$ cat src/rtl/zoned_alarm_controller.sv
// Zoned alarm controller: perimeter/hub zones, exit/entry delays,
// siren timeout, validated WiFi commands and per-zone trip latching.
module zoned_alarm_controller #(
  parameter int N_ZONES = 4,
  parameter logic [N_ZONES-1:0] HUB_MASK = N_ZONES'(1),
  parameter int EXIT_CYC = 16,
  parameter int ENTRY_CYC = 16,
  parameter int SIREN_CYC = 64,
  parameter int CNT_W = 16,
  parameter int CMD_W = 4,
  parameter logic [CMD_W-1:0] CMD_DISARM = CMD_W'(4'b1010),
  parameter logic [CMD_W-1:0] CMD_ARM = CMD_W'(4'b1011),
  parameter logic [CMD_W-1:0] CMD_ESC = CMD_W'(4'b1100)
) (
  input  logic               clk,
  input  logic               reset,
  input  logic               init,
  input  logic [N_ZONES-1:0] zone,
  input  logic [CMD_W-1:0]   cmd,
  input  logic               cmd_valid,
  output logic               outWIFI_gf,
  output logic               siren_gf,
  output logic               lock_gf,
  output logic               inactive_gf,
  output logic               active_gf,
  output logic               alarm_gf,
  output logic               emergency_gf,
  output logic               delay_gf,
  output logic [2:0]         message_gf,
  output logic [N_ZONES-1:0] tripped_gf
);

  typedef enum logic [2:0] {
    S_INACTIVE = 3'd0,
    S_EXIT     = 3'd1,
    S_ACTIVE   = 3'd2,
    S_ENTRY    = 3'd3,
    S_ALARM    = 3'd4,
    S_EMERG    = 3'd5
  } state_t;

  localparam logic [CNT_W-1:0] EXIT_LD  = CNT_W'(EXIT_CYC - 1);
  localparam logic [CNT_W-1:0] ENTRY_LD = CNT_W'(ENTRY_CYC - 1);
  localparam logic [CNT_W-1:0] SIREN_LD = CNT_W'(SIREN_CYC - 1);
  localparam logic [CNT_W-1:0] ONE      = CNT_W'(1);

  state_t             state, state_nx;
  logic [CNT_W-1:0]   cnt, cnt_nx;
  logic [N_ZONES-1:0] trip, trip_nx;
  logic               sdone;
  logic               clr;
  logic               watch;

  logic dis, arm, esc, hub, per, cnt_z;

  assign dis   = cmd_valid && (cmd == CMD_DISARM);
  assign arm   = cmd_valid && (cmd == CMD_ARM);
  assign esc   = cmd_valid && (cmd == CMD_ESC);
  assign hub   = |(zone & HUB_MASK);
  assign per   = |(zone & ~HUB_MASK);
  assign cnt_z = (cnt == '0);

  // Next-state, counter and trip-clear decision in priority order
  always_comb begin
    state_nx = state;
    cnt_nx   = cnt;
    clr      = 1'b0;
    case (state)
      S_INACTIVE: begin
        if (init || arm) begin
          state_nx = S_EXIT;
          cnt_nx   = EXIT_LD;
          clr      = 1'b1;
        end
      end
      S_EXIT: begin
        if (dis) state_nx = S_INACTIVE;
        else if (cnt_z) state_nx = S_ACTIVE;
        else cnt_nx = cnt - ONE;
      end
      S_ACTIVE: begin
        if (dis) state_nx = S_INACTIVE;
        else if (hub) state_nx = S_EMERG;
        else if (per) begin
          state_nx = S_ENTRY;
          cnt_nx   = ENTRY_LD;
        end
        else if (esc) state_nx = S_EMERG;
      end
      S_ENTRY: begin
        if (dis) state_nx = S_INACTIVE;
        else if (hub || esc) state_nx = S_EMERG;
        else if (cnt_z) begin
          state_nx = S_ALARM;
          cnt_nx   = SIREN_LD;
        end
        else cnt_nx = cnt - ONE;
      end
      S_ALARM: begin
        if (dis) state_nx = S_INACTIVE;
        else if (arm) begin
          state_nx = S_EXIT;
          cnt_nx   = EXIT_LD;
          clr      = 1'b1;
        end
        else if (hub || esc) state_nx = S_EMERG;
        else if (!cnt_z) cnt_nx = cnt - ONE;
      end
      S_EMERG: begin
        if (dis) state_nx = S_INACTIVE;
        else if (arm) begin
          state_nx = S_EXIT;
          cnt_nx   = EXIT_LD;
          clr      = 1'b1;
        end
      end
      default: state_nx = S_INACTIVE;
    endcase
    if (state_nx == S_INACTIVE) clr = 1'b1;
  end

  assign watch = (state == S_ACTIVE) || (state == S_ENTRY) ||
                 (state == S_ALARM) || (state == S_EMERG);

  // Sticky trip bits; a clearing event wins over a same-cycle detect
  always_comb begin
    trip_nx = trip;
    if (clr) trip_nx = '0;
    else if (watch) trip_nx = trip | zone;
  end

  // Core state, counter, trip latch and siren-expired flag
  always_ff @(posedge clk or negedge reset) begin
    if (!reset) begin
      state <= S_INACTIVE;
      cnt   <= '0;
      trip  <= '0;
      sdone <= 1'b0;
    end else begin
      state <= state_nx;
      cnt   <= cnt_nx;
      trip  <= trip_nx;
      sdone <= (state == S_ALARM) && cnt_z;
    end
  end

  assign tripped_gf = trip;

  // Registered outputs decoded from the current state
  always_ff @(posedge clk or negedge reset) begin
    if (!reset) begin
      outWIFI_gf   <= 1'b0;
      siren_gf     <= 1'b0;
      lock_gf      <= 1'b0;
      delay_gf     <= 1'b0;
      inactive_gf  <= 1'b1;
      active_gf    <= 1'b1;
      alarm_gf     <= 1'b1;
      emergency_gf <= 1'b1;
      message_gf   <= 3'd0;
    end else begin
      outWIFI_gf   <= (state == S_ALARM) || (state == S_EMERG);
      siren_gf     <= ((state == S_ALARM) && !sdone) ||
                      (state == S_EMERG);
      lock_gf      <= (state == S_EMERG);
      delay_gf     <= (state == S_EXIT) || (state == S_ENTRY);
      inactive_gf  <= !(state == S_INACTIVE);
      active_gf    <= !((state == S_EXIT) || (state == S_ACTIVE) ||
                        (state == S_ENTRY));
      alarm_gf     <= !(state == S_ALARM);
      emergency_gf <= !(state == S_EMERG);
      message_gf   <= state;
    end
  end

endmodule

$ cat config.mk
export PLATFORM = ihp-sg13g2
export DESIGN_NAME = zoned_alarm_controller
export DESIGN_NICKNAME = d
export VERILOG_FILES = /design/src/rtl/zoned_alarm_controller.sv
export SDC_FILE = /design/constraint.sdc
export NUM_CORES = 1
export LEC_CHECK = 0
export BUFFER_PORTS_ARGS = -buffer_cell sg13g2_buf_4
export CAP_MARGIN = 20
export CORE_MARGIN = 30
export CORE_UTILIZATION = 45
export CTS_BUF_LIST = sg13g2_buf_4 sg13g2_buf_8
export CTS_CLUSTER_DIAMETER = 80
export DETAILED_ROUTE_END_ITERATION = 8
export PLACE_DENSITY = 0.66
export SLEW_MARGIN = 15
export SYNTH_ARGS = -nofsm -noshare
export SYNTH_HDL_FRONTEND = slang
export SYNTH_SLANG_ARGS = --single-unit
$ cat constraint.sdc
create_clock -name clk -period 1.4 [get_ports clk]
set_input_delay 0.14 -clock clk [delete_from_list [all_inputs] [get_ports clk]]
set_output_delay 0.14 -clock clk [all_outputs]
set_load 0.005 [all_outputs]
==> results by stage <==
CTS:
- The clock tree from TritonCTS is built.
- In this run the number of H-tree levels came out at 3.
- The clock transition time at the flip-flop clock pins of the worst setup and hold paths is 40 ps.
- Clock latency on the worst-skew pair, taken at its later pin, is 220 ps.
- The maximum buffer depth of the clock tree is 2.
- The number of buffers created by CTS is 9.
- The tree is rooted in a sg13g2_buf_4.
- Hold repair after CTS inserted 0 buffers.
- The clock net in this run drives a total of 35 sinks.

Placement:
- The routability-driven placement congestion ratio is 0.534.
- The count of input and output buffers is 26.
- The detailed placer's ending HPWL is 4650 µm.
- The placed instance area is 3810 µm².

Drt:
- Once detail routing completed, the nets flagged for antenna violations numbered 0.
- The mean routed wirelength per cell is 21.4 µm.
- The via count of the routed design is 1568.
- The number of optimization iterations in the first detailed-route pass is 4.
- In this run, the number of DRC markers left after iteration 0 of detailed routing was 96.
- The number of remaining DRC errors is 0.
- Wires add up to 5890 µm.
- Using the TritonRoute via totals, the vias-per-cell ratio works out to 5.70.

Min path:
- The worst hold path belongs to the class in -> async.

Global route:
- The initial antenna violation count is 0.
- The first global-routing pass estimated 9390 µm of wire.
- The total overflow left after global routing is 0.
- The maximum number of pins on one net before global-route repair is 9.
- The aggregate global-route resource usage is 0.0388.
- The number of global-route vias before repair came to 1573.

Worst setup path:
- The critical path contains buffers and inverters numbering 0 combined.
- On the worst path, the slowest cell contributes a delay of 250 ps.
- The worst setup path is launched from a flip-flop.
- Among all stages on the critical path, the largest delay is contributed by sg13g2_or4_1.
- At the worst endpoint, the arrival time is 1470 ps.
- The worst-path maximum fanout is 4.
- The capturing element type of the critical path is a flip-flop.
- The classification of the worst setup path is reg -> reg.
- The dominant delay contributor by cell family on the critical path is simple AND/OR/NAND/NOR gates.
- STA puts the critical path data required time at 1510 ps.
- Among the stages of the critical path, the cell type that occurs most often is sg13g2_or4_1.
- Walking the worst path, the cells encountered are or4_1 -> or4_1 -> or2_1 -> a21o_1 -> a22oi_1 -> o21ai_1 -> and2_1.

STA:
- The final clock skew is 7.16 ps.
- The smallest clock period supported by the final layout is computed as 1360 ps.
- Based on the critical path, the design can be clocked at up to 0.735 GHz.
- At the pin with the least slew margin, the transition time is 240 ps.
- The number of hold violations in the final report came to 0.
- The number of pins exceeding their max-slew limit in the final report is 0.
- The final period utilization is 0.972.
- The max-fanout violation count is 0.
- Setup repair after global routing could not meet its margin everywhere.
- Headroom to the max-slew limit came out at 0.904.
- The final setup violation count is 0.

Die:
- The initial standard-cell utilization of the core is 0.461.
- The site row count is 22.
- 27 I/O pins were placed.
- The core region is 7030 µm².
- The die is 145 µm tall.
- Measured along the x axis, the die boundary spans 145 µm.
- For this floorplan the total number of well-tap instances is 0.
- The area enclosed by the die boundary is 21000 µm².

Pwr:
- The power density over the cells is 1060 nW/µm².
- IR analysis of the VDD net gives a maximum drop of 0.00853 V.
- The analysis attributes to cell leakage a power of 207 nW.

Layout:
- The post-route cell area is 4030 µm².
- The repair_antennas step left the layout with diodes totalling 0.
- The final standard cell utilization of the core is 0.574.
- The area used by sequential logic in the layout is 1720 µm².
- After filler insertion, the fill cell instance count of the layout stands at 410.
- The footprint of the multi-input gates is 1360 µm².
- The synthesis-to-layout area growth is 24.6%.
- The final layout net count is 284.
- In the layout the commonest cells are 36 x sg13g2_o21ai_1, 36 x sg13g2_buf_4, 34 x sg13g2_dfrbpq_1.
- In the final layout, the share of cells above drive strength 1 is 0.185.

Synthesis:
- Averaged over all synthesized cells, the footprint is 16.1 µm².
- For this run, the number of Yosys warnings is 1.
- The number of nets handed over by synthesis was 213.
- The flip-flop and latch count after synthesis is 35.
- The number of standard cells after synthesis is 201.
- Synthesis instantiated 27 different standard cells from the library.
- The share of the Yosys chip area taken by registers is 0.530.
- Summing every instance area after synthesis gives 3240 µm².

Outcome:
- The flow ran to the end, and the final reports show no timing, DRC or antenna violations.

Flow run:
- Max-cap violations in this run came to 0.
## registers in the layout, summed over array words and instances, names as in the netlist, 3 cells and up
register / count
message_gf: 3
tripped_gf: 4
cnt: 16
state: 3
## stage by stage
| step | setup TNS, ps | worst slack (ps) | cells | hold slack [ps] | power (mW) |
|---|---|---|---|---|---|
| 6_report | 0 | 39.2 | 275 | 137 | 4.29 |
| 5_1_grt | -291 | -52.4 | 275 | 124 | 4.56 |
| 4_1_cts | 0 | 0.847 | 271 | 129 | 4.24 |
| 3_5_place_dp | -10.8 | -10.8 | 257 | 209 | 3.74 |
| 3_3_place_gp | 0 | 21.2 | 257 | 204 | 3.73 |
| 2_1_floorplan | 0 | 81.6 | 201 | 212 | 3.14 |
## worst paths after layout
path	from	end	slack, ps	depth (start not counted)
hold / removal	reset	cnt[9]	140	1
min in group clk	init	state[0]	140	3
setup reg to reg	cnt[9]	tripped_gf[1]	40	7
hold reg to reg	state[0]	message_gf[0]	220	0
setup / recovery	cnt[9]	tripped_gf[1]	40	7
max in group asynchronous	reset	tripped_gf[0]	890	3
## timing repair
item,4_1_cts,5_1_grt
endpoints found under the setup margin,1,20
pin swaps,1,12
setup buffers,0,4
gates resized for setup,0,7
cloned,0,0
## cells in the mapped netlist
| master | count | area, µm² |
|---|---|---|
| sg13g2_o21ai_1 | 36 | 327 |
| sg13g2_dfrbpq_1 | 35 | 1710 |
| sg13g2_nor2_1 | 19 | 138 |
| sg13g2_inv_1 | 17 | 92.5 |
| sg13g2_a21oi_1 | 13 | 118 |
| sg13g2_or2_1 | 10 | 90.7 |
| sg13g2_and2_1 | 8 | 72.6 |
| sg13g2_nor2b_1 | 8 | 72.6 |
| sg13g2_nand2b_1 | 7 | 63.5 |
| sg13g2_nand2_1 | 6 | 43.5 |
| sg13g2_a22oi_1 | 5 | 54.2 |
| sg13g2_nor3_1 | 5 | 45.4 |
| sg13g2_nor4_1 | 5 | 54.4 |
| sg13g2_buf_4 | 4 | 58.1 |
| sg13g2_a21o_1 | 3 | 38.1 |
| sg13g2_and3_1 | 3 | 38.1 |
| sg13g2_nand3b_1 | 3 | 38.1 |
| sg13g2_or4_1 | 3 | 43.5 |
| sg13g2_nand3_1 | 2 | 18.1 |
| sg13g2_nor2_2 | 2 | 21.8 |
| sg13g2_a221oi_1 | 1 | 14.5 |
| sg13g2_buf_1 | 1 | 7.26 |
| sg13g2_buf_2 | 1 | 9.07 |
| sg13g2_buf_8 | 1 | 23.6 |
| sg13g2_nand4_1 | 1 | 10.9 |
| sg13g2_nor3_2 | 1 | 16.3 |
| sg13g2_or3_1 | 1 | 12.7 |
## where the power goes
group	internal (mW)	total [mW]	switching, mW
clock network	0.246	0.482	0.236
registers	1.90	2.03	0.130
logic	0.820	1.78	0.955
## metal layers
metal,GRT usage,vias to the layer above,wire [µm]
Metal5,0,-,0
Metal4,0,0,49
Metal3,0.0624,10,2630
Metal2,0.0964,696,3210
Metal1,-,862,-
## area by class of cell
type | instances | area share
clock inverter | 5 | 0.00675
inverter | 17 | 0.0229
multi-input combinational | 142 | 0.336
clock buffer | 9 | 0.0324
sequential | 35 | 0.426
timing repair buffer | 67 | 0.176
## logic make-up after synthesis
group	share of synthesized area
flops	0.530
buf+inv	0.0589
compound gates	0.170
simple gates	0.241
Power figures use the tool's default switching activity.
